The PDK used here is IHP SG13G2 with a modified .lib file: the timing, capacitance and power values were changed, while the .lef, .gds and wire RC files are unchanged. All results below are for the modified .lib, and differ from what the original PDK gives.

`src/rtl/decision_level_stack_if.sv`:
```
// Decider / trail-unit facing signals of the decision level stack.
// Handshake: push and backtrack_req are single-cycle requests sampled on the rising clock edge; bt_valid and push_err are one-cycle result pulses.
interface decision_level_stack_if #(
    parameter int MAX_VARS   = 64,
    parameter int VAR_BITS   = $clog2(MAX_VARS),
    parameter int TRAIL_BITS = $clog2(MAX_VARS) + 1,
    parameter int LVL_BITS   = $clog2(MAX_VARS + 1)
);
    logic                  push;
    logic [VAR_BITS-1:0]   push_var;
    logic                  push_val;
    logic [TRAIL_BITS-1:0] push_trail;
    logic                  backtrack_req;
    logic                  busy;
    logic                  bt_valid;
    logic [VAR_BITS-1:0]   bt_var;
    logic                  bt_val;
    logic [TRAIL_BITS-1:0] bt_trail;
    logic                  unsat;
    logic [LVL_BITS-1:0]   level;
    logic [VAR_BITS-1:0]   top_var;
    logic                  top_flipped;
    logic                  empty;
    logic                  full;
    logic                  push_err;
    logic [1:0]            dbg_state;

    modport master (
        output push, push_var, push_val, push_trail, backtrack_req,
        input  busy, bt_valid, bt_var, bt_val, bt_trail, unsat, level,
               top_var, top_flipped, empty, full, push_err, dbg_state
    );

    modport slave (
        input  push, push_var, push_val, push_trail, backtrack_req,
        output busy, bt_valid, bt_var, bt_val, bt_trail, unsat, level,
               top_var, top_flipped, empty, full, push_err, dbg_state
    );
endinterface

```
`src/rtl/decision_level_stack.sv`:
```
// Decision stack with hardware chronological backtrack for the DPLL/CDCL control path.
// Flipped levels are popped one per cycle; the newest unflipped decision is flipped in place.
module decision_level_stack #(
    parameter int MAX_VARS   = 64,
    parameter int VAR_BITS   = $clog2(MAX_VARS),
    parameter int TRAIL_BITS = $clog2(MAX_VARS) + 1,
    parameter int LVL_BITS   = $clog2(MAX_VARS + 1)
) (
    input  logic                   clock,
    input  logic                   reset,
    decision_level_stack_if.slave  bus
);
    typedef enum logic [1:0] {
        ST_IDLE  = 2'd0,
        ST_SCAN  = 2'd1,
        ST_UNSAT = 2'd2
    } state_t;

    state_t r_state;
    state_t w_next_state;

    logic [VAR_BITS-1:0]   r_var   [MAX_VARS];
    logic                  r_val   [MAX_VARS];
    logic                  r_flip  [MAX_VARS];
    logic [TRAIL_BITS-1:0] r_trail [MAX_VARS];

    logic [LVL_BITS-1:0]   r_level;
    logic                  r_bt_valid;
    logic [VAR_BITS-1:0]   r_bt_var;
    logic                  r_bt_val;
    logic [TRAIL_BITS-1:0] r_bt_trail;
    logic                  r_push_err;

    logic                  w_empty;
    logic                  w_full;
    logic [VAR_BITS-1:0]   w_top_idx;
    logic [VAR_BITS-1:0]   w_wr_idx;
    logic                  w_do_push;
    logic                  w_do_pop;
    logic                  w_do_flip;

    assign w_empty   = (r_level == '0);
    assign w_full    = (r_level == LVL_BITS'(MAX_VARS));
    assign w_top_idx = VAR_BITS'(r_level - LVL_BITS'(1));
    assign w_wr_idx  = VAR_BITS'(r_level);

    always_ff @(posedge clock) begin
        if (reset) r_state <= ST_IDLE;
        else       r_state <= w_next_state;
    end

    // A backtrack request wins over a same-cycle push; the push is reported as dropped.
    always_comb begin
        w_next_state = r_state;
        w_do_push    = 1'b0;
        w_do_pop     = 1'b0;
        w_do_flip    = 1'b0;
        case (r_state)
            ST_IDLE: begin
                if (bus.backtrack_req)          w_next_state = ST_SCAN;
                else if (bus.push && !w_full)   w_do_push    = 1'b1;
            end
            ST_SCAN: begin
                if (w_empty) begin
                    w_next_state = ST_UNSAT;
                end else if (r_flip[w_top_idx]) begin
                    w_do_pop = 1'b1;
                end else begin
                    w_do_flip    = 1'b1;
                    w_next_state = ST_IDLE;
                end
            end
            ST_UNSAT: w_next_state = ST_UNSAT;
            default:  w_next_state = ST_IDLE;
        endcase
    end

    // Entry storage is deliberately left unreset; only the level pointer defines validity.
    always_ff @(posedge clock) begin
        if (!reset) begin
            if (w_do_push) begin
                r_var[w_wr_idx]   <= bus.push_var;
                r_val[w_wr_idx]   <= bus.push_val;
                r_flip[w_wr_idx]  <= 1'b0;
                r_trail[w_wr_idx] <= bus.push_trail;
            end
            if (w_do_flip) begin
                r_val[w_top_idx]  <= ~r_val[w_top_idx];
                r_flip[w_top_idx] <= 1'b1;
            end
        end
    end

    always_ff @(posedge clock) begin
        if (reset) begin
            r_level    <= '0;
            r_bt_valid <= 1'b0;
            r_bt_var   <= '0;
            r_bt_val   <= 1'b0;
            r_bt_trail <= '0;
            r_push_err <= 1'b0;
        end else begin
            if (w_do_push)     r_level <= r_level + LVL_BITS'(1);
            else if (w_do_pop) r_level <= r_level - LVL_BITS'(1);
            r_bt_valid <= w_do_flip;
            if (w_do_flip) begin
                r_bt_var   <= r_var[w_top_idx];
                r_bt_val   <= ~r_val[w_top_idx];
                r_bt_trail <= r_trail[w_top_idx];
            end
            r_push_err <= bus.push && (w_full || (r_state != ST_IDLE) || bus.backtrack_req);
        end
    end

    assign bus.busy        = (r_state != ST_IDLE);
    assign bus.unsat       = (r_state == ST_UNSAT);
    assign bus.bt_valid    = r_bt_valid;
    assign bus.bt_var      = r_bt_var;
    assign bus.bt_val      = r_bt_val;
    assign bus.bt_trail    = r_bt_trail;
    assign bus.level       = r_level;
    assign bus.top_var     = w_empty ? '0 : r_var[w_top_idx];
    assign bus.top_flipped = w_empty ? 1'b0 : r_flip[w_top_idx];
    assign bus.empty       = w_empty;
    assign bus.full        = w_full;
    assign bus.push_err    = r_push_err;
    assign bus.dbg_state   = r_state;
endmodule

```
`src/flat_wrapper.sv`:
```
// flat-port wrapper written by rule: the top's interface ports become plain ports
module decision_level_stack_flat 
#(
    parameter int MAX_VARS   = 64,
    parameter int VAR_BITS   = $clog2(MAX_VARS),
    parameter int TRAIL_BITS = $clog2(MAX_VARS) + 1,
    parameter int LVL_BITS   = $clog2(MAX_VARS + 1)
)
  (clock, reset, bus_push, bus_push_var, bus_push_val, bus_push_trail, bus_backtrack_req, bus_busy, bus_bt_valid, bus_bt_var, bus_bt_val, bus_bt_trail, bus_unsat, bus_level, bus_top_var, bus_top_flipped, bus_empty, bus_full, bus_push_err, bus_dbg_state);
  decision_level_stack_if #(.MAX_VARS(MAX_VARS), .VAR_BITS(VAR_BITS), .TRAIL_BITS(TRAIL_BITS), .LVL_BITS(LVL_BITS)) bus_i ();
  input  logic clock;
  input  logic reset;
  input wire logic [$bits(bus_i.push)-1:0] bus_push;
  input wire logic [$bits(bus_i.push_var)-1:0] bus_push_var;
  input wire logic [$bits(bus_i.push_val)-1:0] bus_push_val;
  input wire logic [$bits(bus_i.push_trail)-1:0] bus_push_trail;
  input wire logic [$bits(bus_i.backtrack_req)-1:0] bus_backtrack_req;
  output wire logic [$bits(bus_i.busy)-1:0] bus_busy;
  output wire logic [$bits(bus_i.bt_valid)-1:0] bus_bt_valid;
  output wire logic [$bits(bus_i.bt_var)-1:0] bus_bt_var;
  output wire logic [$bits(bus_i.bt_val)-1:0] bus_bt_val;
  output wire logic [$bits(bus_i.bt_trail)-1:0] bus_bt_trail;
  output wire logic [$bits(bus_i.unsat)-1:0] bus_unsat;
  output wire logic [$bits(bus_i.level)-1:0] bus_level;
  output wire logic [$bits(bus_i.top_var)-1:0] bus_top_var;
  output wire logic [$bits(bus_i.top_flipped)-1:0] bus_top_flipped;
  output wire logic [$bits(bus_i.empty)-1:0] bus_empty;
  output wire logic [$bits(bus_i.full)-1:0] bus_full;
  output wire logic [$bits(bus_i.push_err)-1:0] bus_push_err;
  output wire logic [$bits(bus_i.dbg_state)-1:0] bus_dbg_state;
  assign bus_i.push = bus_push;
  assign bus_i.push_var = bus_push_var;
  assign bus_i.push_val = bus_push_val;
  assign bus_i.push_trail = bus_push_trail;
  assign bus_i.backtrack_req = bus_backtrack_req;
  assign bus_busy = bus_i.busy;
  assign bus_bt_valid = bus_i.bt_valid;
  assign bus_bt_var = bus_i.bt_var;
  assign bus_bt_val = bus_i.bt_val;
  assign bus_bt_trail = bus_i.bt_trail;
  assign bus_unsat = bus_i.unsat;
  assign bus_level = bus_i.level;
  assign bus_top_var = bus_i.top_var;
  assign bus_top_flipped = bus_i.top_flipped;
  assign bus_empty = bus_i.empty;
  assign bus_full = bus_i.full;
  assign bus_push_err = bus_i.push_err;
  assign bus_dbg_state = bus_i.dbg_state;
  decision_level_stack #(.MAX_VARS(MAX_VARS), .VAR_BITS(VAR_BITS), .TRAIL_BITS(TRAIL_BITS), .LVL_BITS(LVL_BITS)) u_core (.clock(clock), .reset(reset), .bus(bus_i));
endmodule
```
`config.mk`:
```
export PLATFORM = ihp-sg13g2
export DESIGN_NAME = decision_level_stack_flat
export DESIGN_NICKNAME = d
export VERILOG_FILES = /design/src/rtl/decision_level_stack_if.sv /design/src/rtl/decision_level_stack.sv /design/src/flat_wrapper.sv
export SDC_FILE = /design/constraint.sdc
export NUM_CORES = 1
export LEC_CHECK = 0
export BUFFER_PORTS_ARGS = -buffer_cell sg13g2_buf_2
export CORE_MARGIN = 25
export CORE_UTILIZATION = 30
export DETAILED_ROUTE_END_ITERATION = 12
export GPL_TIMING_DRIVEN = 1
export HOLD_SLACK_MARGIN = 0.12
export LIB_FILES = /design/modified/sg13g2_stdcell_typ_1p20V_25C.lib
export PLACE_DENSITY = 0.55
export SYNTH_ARGS = -nofsm -noshare
export SYNTH_HDL_FRONTEND = slang
export SYNTH_SLANG_ARGS = --single-unit
```
`constraint.sdc`:
```
create_clock -name clock -period 3.9 [get_ports clock]
set_input_delay 0.195 -clock clock [delete_from_list [all_inputs] [get_ports clock]]
set_output_delay 0.195 -clock clock [all_outputs]
set_load 0.01 [all_outputs]
```
`ihp-sg13g2_excerpts/config.mk`:
```
# Excerpt of ihp-sg13g2/config.mk
# The design's config.mk overrides what is set with ?=.
export DONT_USE_CELLS += \
sg13g2_lgcp_1 \
sg13g2_sighold \
sg13g2_slgcp_1 \
sg13g2_dfrbp_2
export CORE_MARGIN ?= 17.5
export PLACE_DENSITY ?= 0.65
export MIN_ROUTING_LAYER    ?= Metal2
export MAX_ROUTING_LAYER    ?= Metal5
```
`ihp-sg13g2_excerpts/tech.lef`:
```
# Excerpt of ihp-sg13g2/lef/sg13g2_tech.lef
LAYER Metal2
  TYPE ROUTING ;
  DIRECTION VERTICAL ;
  PITCH 0.48 ;
  WIDTH 0.20 ;
END Metal2
LAYER Metal3
  TYPE ROUTING ;
  DIRECTION HORIZONTAL ;
  PITCH 0.42 ;
  WIDTH 0.20 ;
END Metal3
LAYER Metal4
  TYPE ROUTING ;
  DIRECTION VERTICAL ;
  PITCH 0.48 ;
  WIDTH 0.20 ;
END Metal4
LAYER Metal5
  TYPE ROUTING ;
  DIRECTION HORIZONTAL ;
  PITCH 0.42 ;
  WIDTH 0.20 ;
END Metal5
# Excerpt of ihp-sg13g2/lef/sg13g2_stdcell.lef
SITE CoreSite
  CLASS CORE ;
  SIZE 0.48 BY 3.78 ;
END CoreSite
```
`ihp-sg13g2_excerpts/setRC.tcl`:
```
# Excerpt of ihp-sg13g2/setRC.tcl
# Resistance in kohm and capacitance in pF, per um of wire. Final timing uses extracted values instead.
set_layer_rc -layer Metal2 -resistance 2.53519E-03 -capacitance 1.69121E-04
set_layer_rc -layer Metal3 -resistance 1.54329E-03 -capacitance 1.82832E-04
set_layer_rc -layer Metal4 -resistance 6.31424E-04 -capacitance 1.66454E-04
set_layer_rc -layer Metal5 -resistance 6.84051E-04 -capacitance 8.57431E-05
set_wire_rc -signal -resistance 2.07259E-03 -capacitance 1.73072E-04
set_wire_rc -clock -resistance 2.48603E-03 -capacitance 1.44812E-04
```
`ihp-sg13g2_excerpts/modified/cells.lib`:
```
/* modified .lib (not the original values) */
/* An excerpt, not the whole library; the values are the modified ones that the flow read. It holds,
   for a selection of cell families, the type with the most total area after synthesis of the first
   run. It also covers part of the worst setup path after synthesis of the first run. Some of that
   path's arcs have their delay table, with only the index points near the path's slews and loads.
   Of an arc's conditions, only those that set its delay on the path are kept. Further tables are
   examples, with their first few index points only. Other cells, attributes and tables are omitted.
   */
/* /design/modified/sg13g2_stdcell_typ_1p20V_25C.lib (modified) */
library (sg13g2_stdcell_typ_1p20V_25C) {
  delay_model : table_lookup;
  capacitive_load_unit (1,pf);
  leakage_power_unit : "1pW";
  time_unit : "1ns";
  voltage_unit : "1V";
  nom_voltage : 1.2;
  power_lut_template (POWER_7x7ds1) {
    variable_1 : input_transition_time;
    variable_2 : total_output_net_capacitance;
  }
  lu_table_template (TIMING_DELAY_7x7ds1) {
    variable_1 : input_net_transition;
    variable_2 : total_output_net_capacitance;
  }
  power_lut_template (passive_POWER_7x1ds1) {
    variable_1 : input_transition_time;
  }
  cell (sg13g2_a21oi_1) {
    area : 9.072;
    cell_leakage_power : 75.5548;
    pin (Y) {
      direction : "output";
      function : "!((A1*A2)+B1)";
    }
    pin (A1) {
      direction : "input";
      capacitance : 0.00325503;
      rise_capacitance : 0.00322479;
      fall_capacitance : 0.00328527;
    }
    pin (A2) {
      direction : "input";
      capacitance : 0.00329345;
      rise_capacitance : 0.00334349;
      fall_capacitance : 0.00324341;
    }
    pin (B1) {
      direction : "input";
      capacitance : 0.00310855;
      rise_capacitance : 0.0031847;
      fall_capacitance : 0.00303241;
    }
  }
  cell (sg13g2_a221oi_1) {
    area : 14.5152;
    pin (Y) {
      direction : "output";
      function : "!((A1*A2)+(B1*B2)+C1)";
      timing () {
        related_pin : "B1";
        timing_sense : negative_unate;
        timing_type : combinational;
        when : "(A1 * !A2 * B2 * !C1)";
        cell_fall (TIMING_DELAY_7x7ds1) {
          index_1 ("0.0186, 0.0966");
          index_2 ("0.001, 0.0234, 0.039");
          values ( \
            "0.0461557, 0.141948, 0.207027", \
            "0.0780076, 0.184696, 0.250221" \
          );
        }
      }
    }
    pin (A1) {
      direction : "input";
      capacitance : 0.00320387;
      rise_capacitance : 0.00317655;
      fall_capacitance : 0.0032312;
    }
    pin (A2) {
      direction : "input";
      capacitance : 0.00324267;
      rise_capacitance : 0.00329482;
      fall_capacitance : 0.00319053;
    }
    pin (B1) {
      direction : "input";
      capacitance : 0.00315849;
      rise_capacitance : 0.00314951;
      fall_capacitance : 0.00316748;
    }
    pin (B2) {
      direction : "input";
      capacitance : 0.00326224;
      rise_capacitance : 0.00333207;
      fall_capacitance : 0.00319242;
    }
    pin (C1) {
      direction : "input";
      capacitance : 0.00308437;
      rise_capacitance : 0.00316804;
      fall_capacitance : 0.0030007;
    }
  }
  cell (sg13g2_and2_1) {
    area : 9.072;
    cell_leakage_power : 107.336;
    pin (X) {
      direction : "output";
      function : "(A*B)";
      timing () {
        related_pin : "B";
        timing_sense : positive_unate;
        timing_type : combinational;
        cell_fall (TIMING_DELAY_7x7ds1) {
          index_1 ("0.0186, 0.0966, 0.174");
          index_2 ("0.001, 0.0234, 0.039");
          values ( \
            "0.0485414, 0.0931924, 0.120884", \
            "0.0769191, 0.122463, 0.150269", \
            "0.095481, 0.14209, 0.169991" \
          );
        }
      }
    }
    pin (A) {
      direction : "input";
      capacitance : 0.00302565;
      rise_capacitance : 0.0030278;
      fall_capacitance : 0.00302348;
    }
    pin (B) {
      direction : "input";
      capacitance : 0.00301798;
      rise_capacitance : 0.0030815;
      fall_capacitance : 0.00295446;
    }
  }
  cell (sg13g2_buf_1) {
    area : 7.2576;
    cell_leakage_power : 113.627;
    pin (X) {
      direction : "output";
      function : "A";
      internal_power () {
        related_pin : "A";
        rise_power (POWER_7x7ds1) {
          index_1 ("0.0186, 0.0966");
          index_2 ("0.001, 0.0234, 0.039");
          values ( \
            "0.00680016, 0.00728806, 0.00727553", \
            "0.00647723, 0.00687714, 0.00696853" \
          );
        }
      }
    }
    pin (A) {
      direction : "input";
      capacitance : 0.00212759;
      rise_capacitance : 0.00215517;
      fall_capacitance : 0.00210001;
    }
  }
  cell (sg13g2_buf_4) {
    area : 14.5152;
    pin (X) {
      direction : "output";
      function : "A";
      timing () {
        related_pin : "A";
        timing_sense : positive_unate;
        timing_type : combinational;
        cell_rise (TIMING_DELAY_7x7ds1) {
          index_1 ("0.0186, 0.0966");
          index_2 ("0.001, 0.0936");
          values ( \
            "0.041809, 0.0864185", \
            "0.0664116, 0.111719" \
          );
        }
      }
    }
    pin (A) {
      direction : "input";
      capacitance : 0.00348002;
      rise_capacitance : 0.00362765;
      fall_capacitance : 0.0033324;
    }
  }
  cell (sg13g2_dfrbpq_1) {
    area : 48.9888;
    cell_leakage_power : 668.776;
    pin (Q) {
      direction : "output";
      function : "IQ";
      timing () {
        related_pin : "CLK";
        timing_sense : non_unate;
        timing_type : rising_edge;
        cell_rise (TIMING_DELAY_7x7ds1) {
          index_1 ("0.0186, 0.0966, 0.174");
          index_2 ("0.001, 0.0234");
          values ( \
            "0.115671, 0.163951", \
            "0.143473, 0.192179", \
            "0.162468, 0.211085" \
          );
        }
      }
    }
    pin (CLK) {
      direction : "input";
      capacitance : 0.00276968;
      rise_capacitance : 0.00296935;
      fall_capacitance : 0.00253673;
      internal_power () {
        rise_power (passive_POWER_7x1ds1) {
          index_1 ("0.0186, 0.0966");
          values ( \
            "0.0110468, 0.0106605" \
          );
        }
      }
    }
    pin (D) {
      direction : "input";
      capacitance : 0.00141962;
      rise_capacitance : 0.00140953;
      fall_capacitance : 0.00142972;
    }
    pin (RESET_B) {
      direction : "input";
      capacitance : 0.00508666;
      rise_capacitance : 0.00509659;
      fall_capacitance : 0.00507838;
    }
    ff (IQ,IQN) {
      clear : "RESET_B'";
      clocked_on : "CLK";
      next_state : "D";
    }
  }
  cell (sg13g2_inv_1) {
    area : 5.4432;
    cell_leakage_power : 80.6441;
    pin (Y) {
      direction : "output";
      function : "!(A)";
      timing () {
        related_pin : "A";
        timing_sense : negative_unate;
        timing_type : combinational;
        cell_rise (TIMING_DELAY_7x7ds1) {
          index_1 ("0.0186, 0.0966");
          index_2 ("0.001, 0.0234, 0.039");
          values ( \
            "0.020976, 0.0865948, 0.1307", \
            "0.0406301, 0.129927, 0.175789" \
          );
        }
      }
    }
    pin (A) {
      direction : "input";
      capacitance : 0.00278143;
      rise_capacitance : 0.00283162;
      fall_capacitance : 0.00273124;
    }
  }
  cell (sg13g2_mux2_1) {
    area : 18.144;
    cell_leakage_power : 167.511;
    pin (X) {
      direction : "output";
      function : "(!S*A0)+(S*A1)";
      internal_power () {
        related_pin : "S";
        rise_power (POWER_7x7ds1) {
          index_1 ("0.0186, 0.0966");
          index_2 ("0.001, 0.0234");
          values ( \
            "0.0127982, 0.0133349", \
            "0.0126695, 0.0131789" \
          );
        }
      }
    }
    pin (A0) {
      direction : "input";
      capacitance : 0.00264152;
      rise_capacitance : 0.00268186;
      fall_capacitance : 0.00260118;
    }
    pin (A1) {
      direction : "input";
      capacitance : 0.00274038;
      rise_capacitance : 0.00278056;
      fall_capacitance : 0.0027002;
    }
    pin (S) {
      direction : "input";
      capacitance : 0.00479779;
      rise_capacitance : 0.00484176;
      fall_capacitance : 0.00475383;
    }
  }
  cell (sg13g2_mux4_1) {
    area : 38.1024;
    pin (X) {
      direction : "output";
      function : "(A0*(!S0*!S1))+(A1*(S0*!S1))+(A2*(!S0*S1))+(A3*(S0*S1))";
      timing () {
        related_pin : "S0";
        timing_sense : negative_unate;
        timing_type : combinational;
        when : "(A2 * !A3 * S1)";
        cell_fall (TIMING_DELAY_7x7ds1) {
          index_1 ("0.0186, 0.0966, 0.174");
          index_2 ("0.001, 0.0234");
          values ( \
            "0.144178, 0.204076", \
            "0.173477, 0.233271", \
            "0.192167, 0.251896" \
          );
        }
      }
    }
    pin (A0) {
      direction : "input";
      capacitance : 0.00264328;
      rise_capacitance : 0.00268459;
      fall_capacitance : 0.00260197;
    }
    pin (A1) {
      direction : "input";
      capacitance : 0.00262175;
      rise_capacitance : 0.00266052;
      fall_capacitance : 0.00258299;
    }
    pin (A2) {
      direction : "input";
      capacitance : 0.002642;
      rise_capacitance : 0.00268166;
      fall_capacitance : 0.00260233;
    }
    pin (A3) {
      direction : "input";
      capacitance : 0.00270067;
      rise_capacitance : 0.00273922;
      fall_capacitance : 0.00266211;
    }
    pin (S0) {
      direction : "input";
      capacitance : 0.00783634;
      rise_capacitance : 0.00933913;
      fall_capacitance : 0.00633355;
    }
    pin (S1) {
      direction : "input";
      capacitance : 0.00476715;
      rise_capacitance : 0.00481964;
      fall_capacitance : 0.00471466;
    }
  }
  cell (sg13g2_nand2_1) {
    area : 7.2576;
    cell_leakage_power : 55.247;
    pin (Y) {
      direction : "output";
      function : "!(A*B)";
      timing () {
        related_pin : "A";
        timing_sense : negative_unate;
        timing_type : combinational;
        cell_rise (TIMING_DELAY_7x7ds1) {
          index_1 ("0.0186, 0.0966");
          index_2 ("0.001, 0.0234, 0.039");
          values ( \
            "0.0161298, 0.0616708, 0.0923682", \
            "0.031031, 0.0919542, 0.123747" \
          );
        }
      }
    }
    pin (A) {
      direction : "input";
      capacitance : 0.00314566;
      rise_capacitance : 0.00319113;
      fall_capacitance : 0.0031002;
    }
    pin (B) {
      direction : "input";
      capacitance : 0.00324615;
      rise_capacitance : 0.00337467;
      fall_capacitance : 0.00311762;
    }
  }
  cell (sg13g2_nor2_1) {
    area : 7.2576;
    cell_leakage_power : 113.605;
    pin (Y) {
      direction : "output";
      function : "!(A+B)";
      timing () {
        related_pin : "A";
        timing_sense : negative_unate;
        timing_type : combinational;
        cell_rise (TIMING_DELAY_7x7ds1) {
          index_1 ("0.0186, 0.0966");
          index_2 ("0.001, 0.0234");
          values ( \
            "0.0293635, 0.121042", \
            "0.0459274, 0.142828" \
          );
        }
      }
    }
    pin (A) {
      direction : "input";
      capacitance : 0.0035576;
      rise_capacitance : 0.00352425;
      fall_capacitance : 0.00359094;
    }
    pin (B) {
      direction : "input";
      capacitance : 0.0034153;
      rise_capacitance : 0.00350154;
      fall_capacitance : 0.00332905;
    }
  }
  cell (sg13g2_o21ai_1) {
    area : 9.072;
    cell_leakage_power : 167.165;
    pin (Y) {
      direction : "output";
      function : "!((A1+A2)*B1)";
      timing () {
        related_pin : "A1";
        timing_sense : negative_unate;
        timing_type : combinational;
        cell_rise (TIMING_DELAY_7x7ds1) {
          index_1 ("0.0186, 0.0966");
          index_2 ("0.001, 0.0234");
          values ( \
            "0.0735256, 0.24599", \
            "0.104883, 0.281635" \
          );
        }
      }
    }
    pin (A1) {
      direction : "input";
      capacitance : 0.00364127;
      rise_capacitance : 0.00374131;
      fall_capacitance : 0.00354123;
    }
    pin (A2) {
      direction : "input";
      capacitance : 0.00360785;
      rise_capacitance : 0.00380974;
      fall_capacitance : 0.00340595;
    }
    pin (B1) {
      direction : "input";
      capacitance : 0.0034664;
      rise_capacitance : 0.00356359;
      fall_capacitance : 0.00336921;
    }
  }
  cell (sg13g2_or2_1) {
    area : 9.072;
    cell_leakage_power : 82.7244;
    pin (X) {
      direction : "output";
      function : "(A+B)";
      timing () {
        related_pin : "A";
        timing_sense : positive_unate;
        timing_type : combinational;
        cell_rise (TIMING_DELAY_7x7ds1) {
          index_1 ("0.0186, 0.0966, 0.174");
          index_2 ("0.001, 0.0234");
          values ( \
            "0.0479117, 0.10399", \
            "0.0795008, 0.136024", \
            "0.0998725, 0.157134" \
          );
        }
      }
    }
    pin (A) {
      direction : "input";
      capacitance : 0.00328344;
      rise_capacitance : 0.00327087;
      fall_capacitance : 0.00329599;
    }
    pin (B) {
      direction : "input";
      capacitance : 0.00305517;
      rise_capacitance : 0.00312412;
      fall_capacitance : 0.00298621;
    }
  }
  cell (sg13g2_tiehi) {
    area : 7.2576;
    cell_leakage_power : 37.1623;
    pin (L_HI) {
      direction : "output";
      function : "1";
    }
  }
  cell (sg13g2_xnor2_1) {
    area : 14.5152;
    cell_leakage_power : 251.249;
    pin (Y) {
      direction : "output";
      function : "!(A^B)";
      timing () {
        related_pin : "A";
        timing_sense : non_unate;
        timing_type : combinational;
        cell_rise (TIMING_DELAY_7x7ds1) {
          index_1 ("0.0186, 0.0966");
          index_2 ("0.001, 0.0234");
          values ( \
            "0.0587478, 0.201328", \
            "0.0884928, 0.23607" \
          );
        }
      }
    }
    pin (A) {
      direction : "input";
      capacitance : 0.00640884;
      rise_capacitance : 0.00644668;
      fall_capacitance : 0.006371;
    }
    pin (B) {
      direction : "input";
      capacitance : 0.00580067;
      rise_capacitance : 0.00582496;
      fall_capacitance : 0.00577639;
    }
  }
}
```
Results with the modified .lib:
The excerpt's cells in the synthesized netlist of the first run
Cells by type: dfrbpq_1 (number 985, area of all instances 48254.0 um^2); mux2_1 (number 1103, area of all instances 20012.8 um^2); mux4_1 (number 137, area of all instances 5220.0 um^2); buf_1 (number 178, area of all instances 1291.9 um^2); a21oi_1 (number 129, area of all instances 1170.3 um^2); nand2_1 (number 150, area of all instances 1088.6 um^2); a221oi_1 (number 73, area of all instances 1059.6 um^2); buf_4 (number 65, area of all instances 943.5 um^2); nor2_1 (number 126, area of all instances 914.5 um^2); o21ai_1 (number 80, area of all instances 725.8 um^2); inv_1 (number 37, area of all instances 201.4 um^2); and2_1 (number 18, area of all instances 163.3 um^2); or2_1 (number 13, area of all instances 117.9 um^2); xnor2_1 (number 8, area of all instances 116.1 um^2); tiehi (number 1, area of all instances 7.3 um^2); types not in the excerpt (21) (number 418, area of all instances 4307.7 um^2); all cells (number 3521, area of all instances 85594.6 um^2).

Slew, load and delay along the worst setup path after synthesis of the first run
Ideal clock, no wire load.

Kind: reg-to-reg. Launch clock arrival: 0.0000 ns.

Arcs: dfrbpq_1 (arc CLK -> Q, edges rise -> rise, input slew 0.0000 ns, fanout 3, output load 0.0204 pF, cell delay 0.1507 ns, output arrival 0.1507 ns); buf_4 (arc A -> X, edges rise -> rise, input slew 0.0677 ns, fanout 10, output load 0.0431 pF, cell delay 0.0778 ns, output arrival 0.2284 ns); buf_4 (arc A -> X, edges rise -> rise, input slew 0.0356 ns, fanout 10, output load 0.0463 pF, cell delay 0.0691 ns, output arrival 0.2975 ns); buf_4 (arc A -> X, edges rise -> rise, input slew 0.0369 ns, fanout 10, output load 0.0352 pF, cell delay 0.0641 ns, output arrival 0.3616 ns); buf_4 (arc A -> X, edges rise -> rise, input slew 0.0308 ns, fanout 10, output load 0.0434 pF, cell delay 0.0661 ns, output arrival 0.4278 ns); buf_2 (arc A -> X, edges rise -> rise, input slew 0.0352 ns, fanout 10, output load 0.0449 pF, cell delay 0.0776 ns, output arrival 0.5053 ns); buf_4 (arc A -> X, edges rise -> rise, input slew 0.0593 ns, fanout 10, output load 0.0464 pF, cell delay 0.0767 ns, output arrival 0.5820 ns); buf_4 (arc A -> X, edges rise -> rise, input slew 0.0373 ns, fanout 10, output load 0.0561 pF, cell delay 0.0744 ns, output arrival 0.6564 ns); buf_4 (arc A -> X, edges rise -> rise, input slew 0.0424 ns, fanout 10, output load 0.0547 pF, cell delay 0.0753 ns, output arrival 0.7317 ns); buf_2 (arc A -> X, edges rise -> rise, input slew 0.0417 ns, fanout 10, output load 0.0934 pF, cell delay 0.1196 ns, output arrival 0.8513 ns); mux4_1 (arc S0 -> X, edges rise -> fall, input slew 0.1170 ns, fanout 1, output load 0.0027 pF, cell delay 0.1828 ns, output arrival 1.0342 ns); mux4_1 (arc A3 -> X, edges fall -> fall, input slew 0.0282 ns, fanout 1, output load 0.0030 pF, cell delay 0.1350 ns, output arrival 1.1692 ns); and2_1 (arc B -> X, edges fall -> fall, input slew 0.0286 ns, fanout 1, output load 0.0035 pF, cell delay 0.0572 ns, output arrival 1.2264 ns); o21ai_1 (arc A1 -> Y, edges fall -> rise, input slew 0.0186 ns, fanout 1, output load 0.0032 pF, cell delay 0.0901 ns, output arrival 1.3165 ns); a221oi_1 (arc B1 -> Y, edges rise -> fall, input slew 0.0764 ns, fanout 1, output load 0.0014 pF, cell delay 0.0717 ns, output arrival 1.3882 ns).

Arrival: 1.3882 ns. Required time: 3.8023 ns. Path slack: 2.4141 ns.

Results with the modified .lib:
==> qor.log, run 1 <==
qor: run_status.outcome complete, but fails checks
qor: run_status.failing_checks max-fanout violations
qor: finish.layout.cells.most_common_list sg13g2_mux2_1, sg13g2_dfrbpq_1, sg13g2_tiehi
qor: worst_setup_path.critical_path.max_stage_delay 0.49 ns
qor: worst_setup_path.critPathMostFrequentCell sg13g2_buf_1
qor: drt.metal3_wirelength 95.8 mm
qor: place.port_buffers 53
qor: worst_setup_path.path_buf_inv 5
qor: synth.post_synthesis_register_bit_count 985
qor: worst_setup_path.critical_path_cell_by_cell nor3_2, xnor2_1, buf_1, buf_1, buf_1, buf_1, a221oi_1, a21oi_1, a21oi_1, mux4_1, a21o_1, nor2_1, buf_2
qor: sta.period_share 73.5%
qor: synth.seq_total_area_yosys 56.4%
qor: worst_hold_path.worstHoldPathType primary input to register
qor: clocking.clk_transition_reported_paths 0.02 ns
qor: drt.drt_iter0_drc 1433
qor: worst_setup_path.setup.worst_path.class register to output port
qor: worst_setup_path.critPathMaxFanout 8
qor: floorplan.floorplan.io_pins 54
qor: grt.grt_pass1_vias 32.5k
qor: worst_setup_path.timing.critical_path.required 3.70 ns
qor: clocking.clock-sinks 985
qor: clocking.cts_root_buffer sg13g2_buf_16
qor: finish.finish.net_count 4809
qor: clocking.cts_tree done
qor: worst_setup_path.crit_path_end_kind output port
qor: power_and_ir_drop.clock_share_of_power 34.0%
qor: drt.top_layer_used Metal5
qor: clocking.post-cts-setup-buffer-count 0
qor: worst_setup_path.critical_path_arrival 2.67 ns
qor: worst_setup_path.critical_path.reg2reg.startpoint u_core.bus.level[0]
qor: synth.yosys_warnings 1
qor: finish.area_growth 18.1%
qor: worst_hold_path.timing.hold.worst.start bus_push_trail[2]
qor: sta.fanout_violations 1
qor: sta.setup-tns-final 0 ns
qor: drt.drt_drc_violations_left 0
qor: floorplan.floorplan.die_area 341000 µm²
qor: power_and_ir_drop.power_switching_share 22.0%
qor: worst_setup_path.r2r_cells 14
qor: synth.syn_area 85600 µm²
qor: finish.instances_no_fill 4797
qor: floorplan.tap_cells 0
qor: place.post-place-ws 1.22 ns
qor: drt.metal4WireLength 4.64 mm
qor: worst_hold_path.end_point_of_the_worst_hold_path u_core.r_trail[23][2]
qor: drt.number_of_nets_with_antenna_violations_after_routing 0
qor: worst_setup_path.setup.reg_to_reg.worst_slack 1.18 ns
qor: sta.finalSetupViolCount 0
qor: worst_setup_path.crit_path_start_kind register
qor: sta.fin_skew 0.0101 ns
qor: clocking.cts-buffers-inserted 173
qor: sta.worst_slew_margin_rel 68.4%
qor: clocking.clk-insertion-delay-late 0.23 ns
qor: power_and_ir_drop.power.sequential.fraction 43.9%
qor: sta.timing.fmax 349 MHz
qor: clocking.cts-resized-gates 0
qor: sta.period_needed 2.87 ns
qor: power_and_ir_drop.leakage 8090 nW
qor: synth.synth.area.top_cells sg13g2_dfrbpq_1, sg13g2_mux2_1, sg13g2_mux4_1, sg13g2_buf_1, sg13g2_buf_2
qor: drt.drt_first_pass_iters 5
qor: place.placed_cells 4601
qor: grt.grt_util_all_layers 7.34%
qor: synth.synthesis.area_per_instance 24.3 µm²
qor: sta.slew_violations 0
qor: synth.synthDominantCellAreaShare 56.4%
qor: grt.pin_count_of_the_biggest_net_entering_global_routing 17
qor: finish.utilization 35.8%
qor: finish.ratio_of_cells_with_drive_above_1_in_the_final_layout 5.59%
qor: worst_setup_path.r2r-end u_core.r_flip[60]
qor: synth.netlist.top_cell.by_area sg13g2_dfrbpq_1
qor: drt.routed_via_density 6.26
qor: power_and_ir_drop.total_switching_power 7.21 mW
qor: worst_setup_path.crit_slowest_cell sg13g2_xnor2_1
qor: clocking.clock_path_buffers 4
qor: place.gpl.final_weighted_congestion 0.488
qor: power_and_ir_drop.p_int 25.6 mW
qor: floorplan.die-width 584 µm
qor: floorplan.std_cell_rows 140
qor: sta.worst_hold_slack 0.199 ns
qor: sta.hold_viol 0
qor: grt.grt_antenna_before_repair 0
qor: power_and_ir_drop.power.share.combinational 22.1%
qor: power_and_ir_drop.power.density_cell_area 325 nW/µm²
qor: grt.global_route_wire_length_before_repair 281 mm
qor: drt.detailroute.via_count 30.0k
qor: floorplan.design.core.area 282000 µm²
qor: drt.metal2Wirelength 96.7 mm
qor: finish.layout.cells.most_common sg13g2_mux2_1
qor: drt.postRouteWirelength 198 mm
qor: drt.routedWlPerCell 41.3 µm
qor: place.dp_hpwl 149 mm
qor: run.timing.max_cap.violations 0
qor: sta.post_layout_worst_setup_margin 1.03 ns
qor: floorplan.initial_core_utilization 30.3%
qor: power_and_ir_drop.vdd.ir_drop.worst 11.0 mV
qor: synth.synthDistinctLibCells 36
qor: worst_hold_path.timing.hold.worst_path_depth 2
qor: sta.rsz0062_at_grt no
qor: floorplan.floorplan.die.height 584 µm
qor: grt.globalRouteOverflowTotal 0
qor: clocking.cts_htree_levels 5
qor: worst_setup_path.path_delay_family compound AO/OA/AOI/OAI gates
qor: synth.syn_inst 3521
qor: sta.worst_max_slew_pin_slew 0.792 ns
stage by stage:
step	area [µm²]	power, mW
final	101000	32.8
after global routing	101000	33.7
after CTS	101000	32.8
after detailed placement	92800	21.6
after global placement	92800	21.6
after floorplan	92700	19.5
sequential cells by signal, summed over array words and instances (netlist names):
signal and count:
u_core.bus.bt_val 1, u_core.r_flip 64, u_core.bus.bt_valid 1, u_core.r_val 64
u_core.bus.level 7, u_core.bus.bt_var 6, u_core.r_trail 448, u_core.bus.bt_trail 7
u_core.r_var 384, u_core.bus.push_err 1, u_core.bus.dbg_state 2
worst max-delay path by stage:
stage,start,to,slack [ns],depth (start not counted)
floorplan,u_core.bus.level[1],u_core.bus.bt_trail[5],2.41,14
global placement,u_core.bus.level[0],u_core.r_val[32],1.26,15
detailed placement,u_core.bus.level[0],u_core.r_flip[32],1.22,15
CTS,u_core.bus.level[0],bus_top_var[2],1.0,13
global route,u_core.bus.level[1],bus_top_var[3],0.85,12
finish,u_core.bus.level[2],bus_top_var[2],1.03,13
power by group through the flow:
stage | Combinational, mW | Clock (mW) | Sequential, mW
after floorplan | 5.07 | 0 | 14.4
after global placement | 7.15 | 0 | 14.5
after detailed placement | 7.15 | 0 | 14.5
after CTS | 7.18 | 11.2 | 14.4
after global routing | 7.60 | 11.6 | 14.4
final | 7.24 | 11.2 | 14.4
synthesized netlist by cell type:
| library cell | n |
|---|---|
| sg13g2_nor4_2 | 1 |
| sg13g2_nor3_1 | 25 |
| sg13g2_buf_4 | 65 |
| sg13g2_or3_1 | 8 |
| sg13g2_nand2_1 | 150 |
| sg13g2_mux4_1 | 137 |
| sg13g2_nand2b_1 | 36 |
| sg13g2_buf_1 | 178 |
| sg13g2_mux2_1 | 1103 |
| sg13g2_nor4_1 | 8 |
| sg13g2_tiehi | 1 |
| sg13g2_and3_1 | 5 |
| sg13g2_a221oi_1 | 73 |
| sg13g2_a21oi_1 | 129 |
| sg13g2_nand3b_1 | 1 |
| sg13g2_a22oi_1 | 88 |
| sg13g2_and2_1 | 18 |
| sg13g2_nor3_2 | 16 |
| sg13g2_nor2b_1 | 30 |
| sg13g2_xnor2_1 | 8 |
| sg13g2_nand4_1 | 6 |
| sg13g2_inv_1 | 37 |
| sg13g2_nor2_2 | 10 |
| sg13g2_or2_1 | 13 |
| sg13g2_nor2_1 | 126 |
| sg13g2_a21o_1 | 12 |
| sg13g2_o21ai_1 | 80 |
| sg13g2_dfrbpq_1 | 985 |
| sg13g2_a21oi_2 | 1 |
| sg13g2_or4_1 | 1 |
| sg13g2_nand3_1 | 28 |
| sg13g2_buf_8 | 4 |
| sg13g2_nand2b_2 | 4 |
| sg13g2_and4_1 | 1 |
| sg13g2_buf_2 | 131 |
| sg13g2_inv_2 | 2 |
final cells by class:
| class | count | area, µm² |
|---|---|---|
| Tie cell | 985 | 7150 |
| Timing Repair Buffer | 489 | 3790 |
| Clock buffer | 178 | 8070 |
| Clock inverter | 1 | 5.44 |
| Fill cell | 17200 | 181000 |
| Antenna cell | 2 | 10.9 |
| Multi-Input combinational cell | 2118 | 33600 |
| Sequential cell | 985 | 48300 |
| Inverter | 39 | 216 |
timing repair:
item | in CTS | in global routing
endpoints found under the setup margin | 0 | 0
endpoints found under the hold margin | 58 | 0
hold buffers | 15 | 0
logic make-up (layout without fill, tap and decap cells):
group	after synthesis	after routing	share of synthesized area, %
other cells	1	987	0.00848
xor+xnor	8	8	0.136
compound gates	383	383	4.76
mux	1240	1240	29.5
simple gates	487	487	4.88
flops	985	985	56.4
buf+inv	417	707	4.36
per-layer routing:
layer,up-vias,track usage [%]
Metal1,15300,-
Metal5,-,0.140
Metal4,26,0.177
Metal3,552,13.0
Metal2,14200,16.3
Power figures use the tool's default switching activity.
==> inputs of run 2 (changes only) <==
ABC_AREA = 1   (was default)
clock period = 2.9 ns   (was 3.9 ns; I/O delays follow)
Results with the modified .lib:
==> run 2 against run 1 <==
  * The run still ends with max-fanout violations unresolved
  * Die area is 0.35% higher
  * Combinational power increased by 81%
  * Clock-buffer cell count did not move
  * Clock skew up 0.0075 ns
  * Setup slack worse by 0.60 ns
  * Critical endpoint is now bus_top_var[0]
  * Utilization shrank 0.66 points
==> qor.log, run 2 <==
qor: clocking.cts_tree done
qor: drt.number_of_nets_with_antenna_violations_after_routing 0 [unchanged]
qor: drt.postRouteWirelength 217 mm [+9.7%]
qor: power_and_ir_drop.p_int 34.1 mW [+33%]
qor: synth.synthDistinctLibCells 32 [-11%]
qor: grt.grt_pass1_vias 39.6k [+22%]
qor: worst_setup_path.critical_path_arrival 2.32 ns [-0.35 ns]
qor: floorplan.floorplan.die_area 342000 µm² [+0.35%]
qor: place.dp_hpwl 166 mm [+11%]
qor: drt.drt_first_pass_iters 5 [unchanged]
qor: drt.routed_via_density 6.06 [-3.3%]
qor: clocking.clk_transition_reported_paths 0.01 ns [about the same]
qor: worst_hold_path.worstHoldPathType register to register
qor: power_and_ir_drop.power.share.combinational 26.9% [+4.8 points]
qor: sta.period_needed 2.47 ns
qor: sta.setup-tns-final 0 ns [unchanged]
qor: grt.pin_count_of_the_biggest_net_entering_global_routing 17 [unchanged]
qor: floorplan.tap_cells 0 [unchanged]
qor: grt.grt_util_all_layers 7.96% [+0.63 points]
qor: synth.post_synthesis_register_bit_count 985 [unchanged]
qor: worst_setup_path.crit_path_end_kind output port
qor: power_and_ir_drop.power.sequential.fraction 42.1% [-1.8 points]
qor: power_and_ir_drop.total_switching_power 14.4 mW [+100%]
qor: finish.layout.cells.most_common_list sg13g2_nand2_1, sg13g2_dfrbpq_1, sg13g2_tiehi
qor: drt.routedWlPerCell 33.2 µm [-20%]
qor: finish.largest_regs u_core.r_trail (448), u_core.r_var (384)
qor: synth.synthDominantCellAreaShare 56.2% [-0.21 points]
qor: worst_setup_path.r2r_cells 15 [+1]
qor: sta.worst_slew_margin_rel 76.8% [+8.4 points]
qor: clocking.cts_htree_levels 5 [unchanged]
qor: clocking.cts-buffers-inserted 173 [unchanged]
qor: clocking.clock-sinks 985 [unchanged]
qor: finish.ratio_of_cells_with_drive_above_1_in_the_final_layout 5.19% [-0.40 points]
qor: synth.synth.cells.most_frequent sg13g2_nand2_1, sg13g2_dfrbpq_1, sg13g2_o21ai_1
qor: power_and_ir_drop.leakage 8240 nW [+1.8%]
qor: synth.yosys.cell_count.top_type sg13g2_nand2_1
qor: finish.antenna_cells_inserted 0 [-2]
qor: place.gpl.final_weighted_congestion 0.506 [+3.8%]
qor: synth.dominantRegCellSynth sg13g2_dfrbpq_1
qor: power_and_ir_drop.clock_share_of_power 31.0% [-3.0 points]
qor: clocking.cts-resized-gates 0 [unchanged]
qor: worst_setup_path.critPathMaxFanout 8 [unchanged]
qor: sta.hold_viol 0 [unchanged]
qor: synth.syn_area 85900 µm² [+0.39%]
qor: clocking.cts_root_buffer sg13g2_buf_16
qor: grt.grt_antenna_before_repair 0 [unchanged]
qor: floorplan.design.core.area 285000 µm² [+0.99%]
qor: sta.timing.fmax 405 MHz
qor: finish.top_register u_core.r_trail
qor: finish.finish.net_count 6552 [+36%]
qor: worst_setup_path.timing.critical_path.required 2.76 ns [-0.94 ns]
qor: sta.slew_violations 0 [unchanged]
qor: synth.syn_inst 5175 [+47%]
qor: synth.yosys_warnings 1 [unchanged]
qor: synth.synthesis.area_per_instance 16.6 µm² [-32%]
qor: floorplan.floorplan.io_pins 54 [unchanged]
qor: run.timing.max_cap.violations 0 [unchanged]
qor: synth.netlist.top_cell.by_area sg13g2_dfrbpq_1
qor: power_and_ir_drop.power_switching_share 29.7% [+7.7 points]
qor: sta.fin_skew 0.0176 ns [+0.00751 ns]
qor: finish.flip_flop_count_of_the_largest_register_after_layout 448 [unchanged]
qor: sta.finalSetupViolCount 0 [unchanged]
qor: worst_hold_path.timing.hold.worst_path_depth 2 [unchanged]
qor: synth.seq_total_area_yosys 56.2% [-0.21 points]
qor: place.port_buffers 53 [unchanged]
qor: power_and_ir_drop.vdd.ir_drop.worst 21.1 mV [+93%]
qor: drt.drt_iter0_drc 2105 [+47%]
qor: clocking.clock_path_buffers 4 [unchanged]
qor: run_status.outcome complete, but fails checks
qor: finish.area_growth 16.6%
qor: power_and_ir_drop.power.density_cell_area 484 nW/µm² [+49%]
qor: sta.rsz0062_at_grt no
qor: sta.worst_max_slew_pin_slew 0.582 ns [-0.210 ns]
qor: floorplan.floorplan.die.height 585 µm [+0.18%]
qor: grt.globalRouteOverflowTotal 0 [unchanged]
qor: floorplan.initial_core_utilization 30.2% [-0.18 points]
qor: run_status.failing_checks max-fanout violations
qor: worst_setup_path.setup.worst_path.class register to output port
qor: floorplan.die-width 585 µm [+0.18%]
qor: finish.layout.cells.most_common sg13g2_nand2_1
qor: sta.period_share 85.2%
qor: synth.synth.area.top_cells sg13g2_dfrbpq_1, sg13g2_nand2_1, sg13g2_o21ai_1, sg13g2_nand3_1, sg13g2_a22oi_1
qor: sta.fanout_violations 1 [unchanged]
qor: grt.global_route_wire_length_before_repair 312 mm [+11%]
qor: clocking.clk-insertion-delay-late 0.24 ns [about the same]
qor: finish.utilization 35.2% [-0.66 points]
qor: worst_setup_path.crit_path_start_kind register
qor: floorplan.std_cell_rows 141 [+0.71%]
qor: drt.drt_drc_violations_left 0 [unchanged]
qor: drt.detailroute.via_count 39.6k [+32%]
run 2: stage by stage:
| stage | area, µm² | worst slack, ns | hold slack [ns] | total power [mW] | std cells |
|---|---|---|---|---|---|
| final | 100000 | 0.430 | 0.202 | 48.5 | 6538 |
| after global routing | 100000 | 0.132 | 0.149 | 50.4 | 6538 |
| after CTS | 100000 | 0.297 | 0.126 | 48.6 | 6538 |
| after detailed placement | 91900 | 0.534 | 0.198 | 33.5 | 6342 |
| after global placement | 91900 | 0.585 | 0.198 | 33.4 | 6342 |
| after floorplan | 93100 | 1.61 | 0.189 | 28.2 | 6159 |
run 2: critical path, stage by stage (launching register included):
cell and delay, ns:
sg13g2_dfrbpq_1 0.18, sg13g2_inv_4 0.10, sg13g2_nor2_1 0.19, sg13g2_buf_1 0.15, sg13g2_buf_1 0.21, sg13g2_buf_1 0.17
sg13g2_buf_1 0.10, sg13g2_buf_1 0.14, sg13g2_buf_1 0.14, sg13g2_a22oi_1 0.08, sg13g2_nand3_1 0.05, sg13g2_nand3_1 0.17
sg13g2_nand3_1 0.06, sg13g2_nand3_1 0.12, sg13g2_nor2b_1 0.12, sg13g2_nor2_1 0.04, sg13g2_buf_2 0.05
run 2: worst paths after layout:
| check | startpoint | endpoint | slack (ns) |
|---|---|---|---|
| max reg2reg | u_core.bus.level[3] | u_core.r_var[0][2] | 0.60 |
| max | u_core.bus.level[1] | bus_top_var[0] | 0.43 |
| min | u_core.r_flip[57] | u_core.r_flip[57] | 0.20 |
| min reg2reg | u_core.r_flip[57] | u_core.r_flip[57] | 0.20 |
run 2: logic make-up (layout without fill, tap and decap cells):
family / count (synthesis) / in the layout / share of synthesized area, %
AND/OR/NAND/NOR: 2192 / 2192 / 20.2
AO/OA/AOI/OAI: 1377 / 1377 / 15.3
flip-flops: 985 / 985 / 56.2
buffers and inverters: 619 / 998 / 8.26
other: 1 / 985 / 0.00845
XOR/XNOR: 1 / 1 / 0.0169
run 2: layer usage:
layer / routed length, µm / global-route usage (%) / part of all wire [%] / up-vias
Metal3: 107000 / 14.4 / 49 / 844
Metal1: - / - / - / 20100
Metal4: 7170 / 0.211 / 3.3 / 16
Metal5: 263 / 0.0166 / 0.12 / -
Metal2: 103000 / 17.5 / 47 / 18700
run 2: what timing repair did:
item,CTS,global route
hold buffers,17,0
setup buffers,0,0
endpoints found under the hold margin,43,0
run 2: power groups by stage:
stage	sequential [mW]	clock, mW	combinational, mW
final	20.4	15.0	13.1
after global routing	20.5	15.6	14.2
after CTS	20.4	15.1	13.0
after detailed placement	20.5	0	13.0
after global placement	20.5	0	12.9
after floorplan	20.4	0	7.79
run 2: final cells by class:
class | count | area, µm²
Sequential cell | 985 | 48300
Multi-Input combinational cell | 3570 | 30600
Inverter | 69 | 452
Clock inverter | 1 | 7.26
Tie cell | 985 | 7150
Timing Repair Buffer | 750 | 5710
Fill cell | 18300 | 185000
Clock buffer | 178 | 8070
==> inputs of run 3 (changes only) <==
CORE_UTILIZATION = 60   (was 30)
PLACE_DENSITY = 0.9   (was 0.55)
Results with the modified .lib:
==> run 3 against run 2 <==
  * The flow still finishes with violations (max-fanout violations)
  * Via count is 13% higher
  * Hold slack better by 0.00056 ns
  * Total power is 0.60% lower
  * Highest routed layer unchanged
==> qor.log, run 3 (same netlist as run 2, synthesis figures left out) <==
qor: power_and_ir_drop.leakage 2690 nW [-67%]
qor: grt.pin_count_of_the_biggest_net_entering_global_routing 17 [unchanged]
qor: worst_setup_path.setup.worst_path.start u_core.bus.level[1]
qor: clocking.cts_htree_levels 5 [unchanged]
qor: place.post-place-ws 0.648 ns [+0.114 ns]
qor: grt.grt_pass1_vias 42.2k [+6.4%]
qor: finish.top_register u_core.r_trail
qor: worst_setup_path.crit_path_start_kind register
qor: floorplan.tap_cells 0 [unchanged]
qor: worst_setup_path.setup.worst_path.class register to output port
qor: sta.slew_violations 0 [unchanged]
qor: floorplan.die-width 428 µm [-27%]
qor: clocking.cts-buffers-inserted 173 [unchanged]
qor: floorplan.design.core.area 141000 µm² [-50%]
qor: worst_hold_path.worstHoldPathType register to register
qor: run_status.outcome complete, but fails checks
qor: run_status.failing_checks max-fanout violations
qor: finish.area_growth 16.4%
qor: worst_setup_path.critical_path.reg2reg.startpoint u_core.bus.level[1]
qor: clocking.cts-resized-gates 0 [unchanged]
qor: floorplan.initial_core_utilization 60.8% [+31 points]
qor: drt.detailroute.via_count 44.9k [+13%]
qor: worst_setup_path.critPathMostFrequentCell sg13g2_buf_1
qor: worst_setup_path.path_buf_inv 7 [-1]
qor: finish.flip_flop_count_of_the_largest_register_after_layout 448 [unchanged]
qor: sta.period_share 88.4% [+3.3 points]
qor: finish.final.fill_count 5675 [-69%]
qor: worst_setup_path.critical_path.max_stage_delay 0.18 ns [-0.03 ns]
qor: finish.antenna_cells_inserted 0 [unchanged]
qor: worst_setup_path.critPathMaxFanout 8 [unchanged]
qor: place.gpl.final_weighted_congestion 0.522 [+3.2%]
qor: worst_setup_path.timing.critical_path.required 2.76 ns [about the same]
qor: worst_hold_path.end_point_of_the_worst_hold_path u_core.r_val[48]
qor: sta.rsz0062_at_grt no
qor: drt.routed_via_density 6.90 [+14%]
qor: finish.largest_regs u_core.r_trail (448), u_core.r_var (384)
qor: power_and_ir_drop.power.density_cell_area 482 nW/µm² [-0.40%]
qor: clocking.clk-insertion-delay-late 0.22 ns [-0.02 ns]
qor: grt.grt_antenna_before_repair 0 [unchanged]
qor: clocking.cts_tree done
qor: finish.area_occupied_by_multi_input_gates 30600 µm² [unchanged]
qor: finish.layout.cells.most_common sg13g2_nand2_1
qor: worst_setup_path.critical_path_arrival 2.42 ns [+0.10 ns]
qor: drt.number_of_nets_with_antenna_violations_after_routing 0 [unchanged]
qor: clocking.cts_hold_buffers 15 [-2]
qor: grt.grt_util_all_layers 15.1% [+7.1 points]
qor: worst_setup_path.crit_path_end_kind output port
qor: sta.hold_viol 0 [unchanged]
qor: power_and_ir_drop.totalPowerFinal 48.2 mW [-0.60%]
qor: clocking.clock-sinks 985 [unchanged]
qor: sta.post_layout_worst_setup_margin 0.336 ns [-0.0944 ns]
qor: grt.globalRouteOverflowTotal 0 [unchanged]
qor: sta.fanout_violations 1 [unchanged]
qor: clocking.cts_root_buffer sg13g2_buf_16
qor: sta.worst_max_slew_pin_slew 0.704 ns [+0.122 ns]
qor: drt.postRouteWirelength 221 mm [+1.6%]
qor: sta.finalSetupViolCount 0 [unchanged]
qor: sta.timing.fmax 390 MHz [-3.7%]
qor: finish.area.sequential 48300 µm² [unchanged]
qor: floorplan.floorplan.die_area 184000 µm² [-46%]
qor: drt.metal3_wirelength 91.2 mm [-15%]
qor: worst_setup_path.r2r_cells 16 [+1]
qor: place.dp_hpwl 151 mm [-8.8%]
qor: power_and_ir_drop.vdd.ir_drop.worst 15.7 mV [-25%]
qor: drt.metal2Wirelength 96.2 mm [-6.4%]
qor: drt.drt_drc_violations_left 0 [unchanged]
qor: grt.global_route_wire_length_before_repair 327 mm [+4.6%]
qor: clocking.clock_path_buffers 4 [unchanged]
qor: finish.layout.cells.most_common_list sg13g2_nand2_1, sg13g2_dfrbpq_1, sg13g2_tiehi
qor: clocking.clk_transition_reported_paths 0.01 ns [about the same]
qor: worst_setup_path.r2r-end u_core.r_var[0][1]
qor: worst_setup_path.critical_path_cell_by_cell nor2_2, buf_1, nand3_1, nand2_2, buf_1, buf_1, buf_1, buf_1, buf_1, a21oi_1, o21ai_1, nand3_1, nand2b_1, a21oi_1, nor2_1, buf_2
qor: drt.top_layer_used Metal5
qor: drt.routedWlPerCell 33.9 µm [+2.0%]
qor: worst_setup_path.path_delay_family buffers and inverters
qor: worst_setup_path.setup.reg_to_reg.worst_slack 0.46 ns [-0.14 ns]
qor: sta.worst_hold_slack 0.202 ns [+0.000563 ns]
qor: sta.period_needed 2.56 ns [+0.0944 ns]
qor: worst_setup_path.crit_slowest_cell sg13g2_dfrbpq_1
qor: drt.drt_iter0_drc 4449 [+110%]
qor: drt.drt_first_pass_iters 5 [unchanged]
qor: sta.worst_slew_margin_rel 71.9% [-4.9 points]
qor: finish.ratio_of_cells_with_drive_above_1_in_the_final_layout 5.21% [+0.022 points]
qor: place.placed_cells 6317 [-0.39%]
qor: sta.fin_skew 0.0103 ns [-0.00729 ns]
qor: finish.instances_no_fill 6511 [-0.41%]
qor: clocking.post-cts-setup-buffer-count 0 [unchanged]
qor: worst_hold_path.timing.hold.worst.start u_core.r_val[48]
qor: run.timing.max_cap.violations 0 [unchanged]
qor: drt.metal4WireLength 31.2 mm [+340%]
qor: place.port_buffers 53 [unchanged]
qor: worst_hold_path.timing.hold.worst_path_depth 2 [unchanged]
qor: sta.setup-tns-final 0 ns [unchanged]
qor: floorplan.floorplan.io_pins 54 [unchanged]
qor: floorplan.floorplan.die.height 428 µm [-27%]
qor: floorplan.std_cell_rows 99 [-30%]
qor: finish.finish.net_count 6525 [-0.41%]
==> run 3: final cells by class <==
| type | instances | share of cell area [%] |
|---|---|---|
| Sequential cell | 985 | 48.2 |
| Multi-Input combinational cell | 3570 | 30.6 |
| Clock buffer | 178 | 8.07 |
| Tie cell | 985 | 7.15 |
| Timing Repair Buffer | 723 | 5.51 |
| Inverter | 69 | 0.452 |
| Clock inverter | 1 | 0.00544 |
==> run 3: how the worst max path moves through the flow <==
stage               cells past startpoint           endpoint  slack [ns]
floorplan                              23  u_core.r_flip[54]        1.61
global placement                       27   u_core.r_val[43]        0.74
detailed placement                     21   u_core.r_val[12]        0.65
CTS                                    16     bus_top_var[2]        0.41
global route                           16     bus_top_var[2]        0.23
finish                                 16     bus_top_var[2]        0.34
==> run 3: worst register-to-register path: stages (launching register included) <==
cell	delay, ns
sg13g2_dfrbpq_1	0.21
sg13g2_nor2_2	0.10
sg13g2_nand2_2	0.11
sg13g2_inv_16	0.04
sg13g2_nand3_1	0.07
sg13g2_nor2_2	0.05
sg13g2_nand2_1	0.06
sg13g2_inv_1	0.06
sg13g2_nor3_1	0.10
sg13g2_nand2_1	0.19
sg13g2_nor2_2	0.15
sg13g2_nand2_2	0.10
sg13g2_nor3_1	0.41
sg13g2_nand2_1	0.32
sg13g2_buf_1	0.12
sg13g2_buf_1	0.10
sg13g2_o21ai_1	0.16
==> run 3: report_power, final <==
part           total, mW  internal, mW  switching (mW)
sequential          20.5          20.0           0.492
combinational       12.7          3.42            9.33
clock               15.0          10.7            4.33
==> run 3: metrics by stage <==
step / utilization (%) / area, µm²
5_1_grt: 70.8 / 100000
6_report: 70.8 / 100000
3_3_place_gp: 64.9 / 91700
4_1_cts: 70.8 / 100000
3_5_place_dp: 64.9 / 91700
2_1_floorplan: - / 93100
==> run 3: per-layer routing <==
metal	track usage [%]	up-vias
Metal1	-	20000
Metal2	36.0	20800
Metal3	22.6	3903
Metal4	3.11	209
Metal5	0.256	-
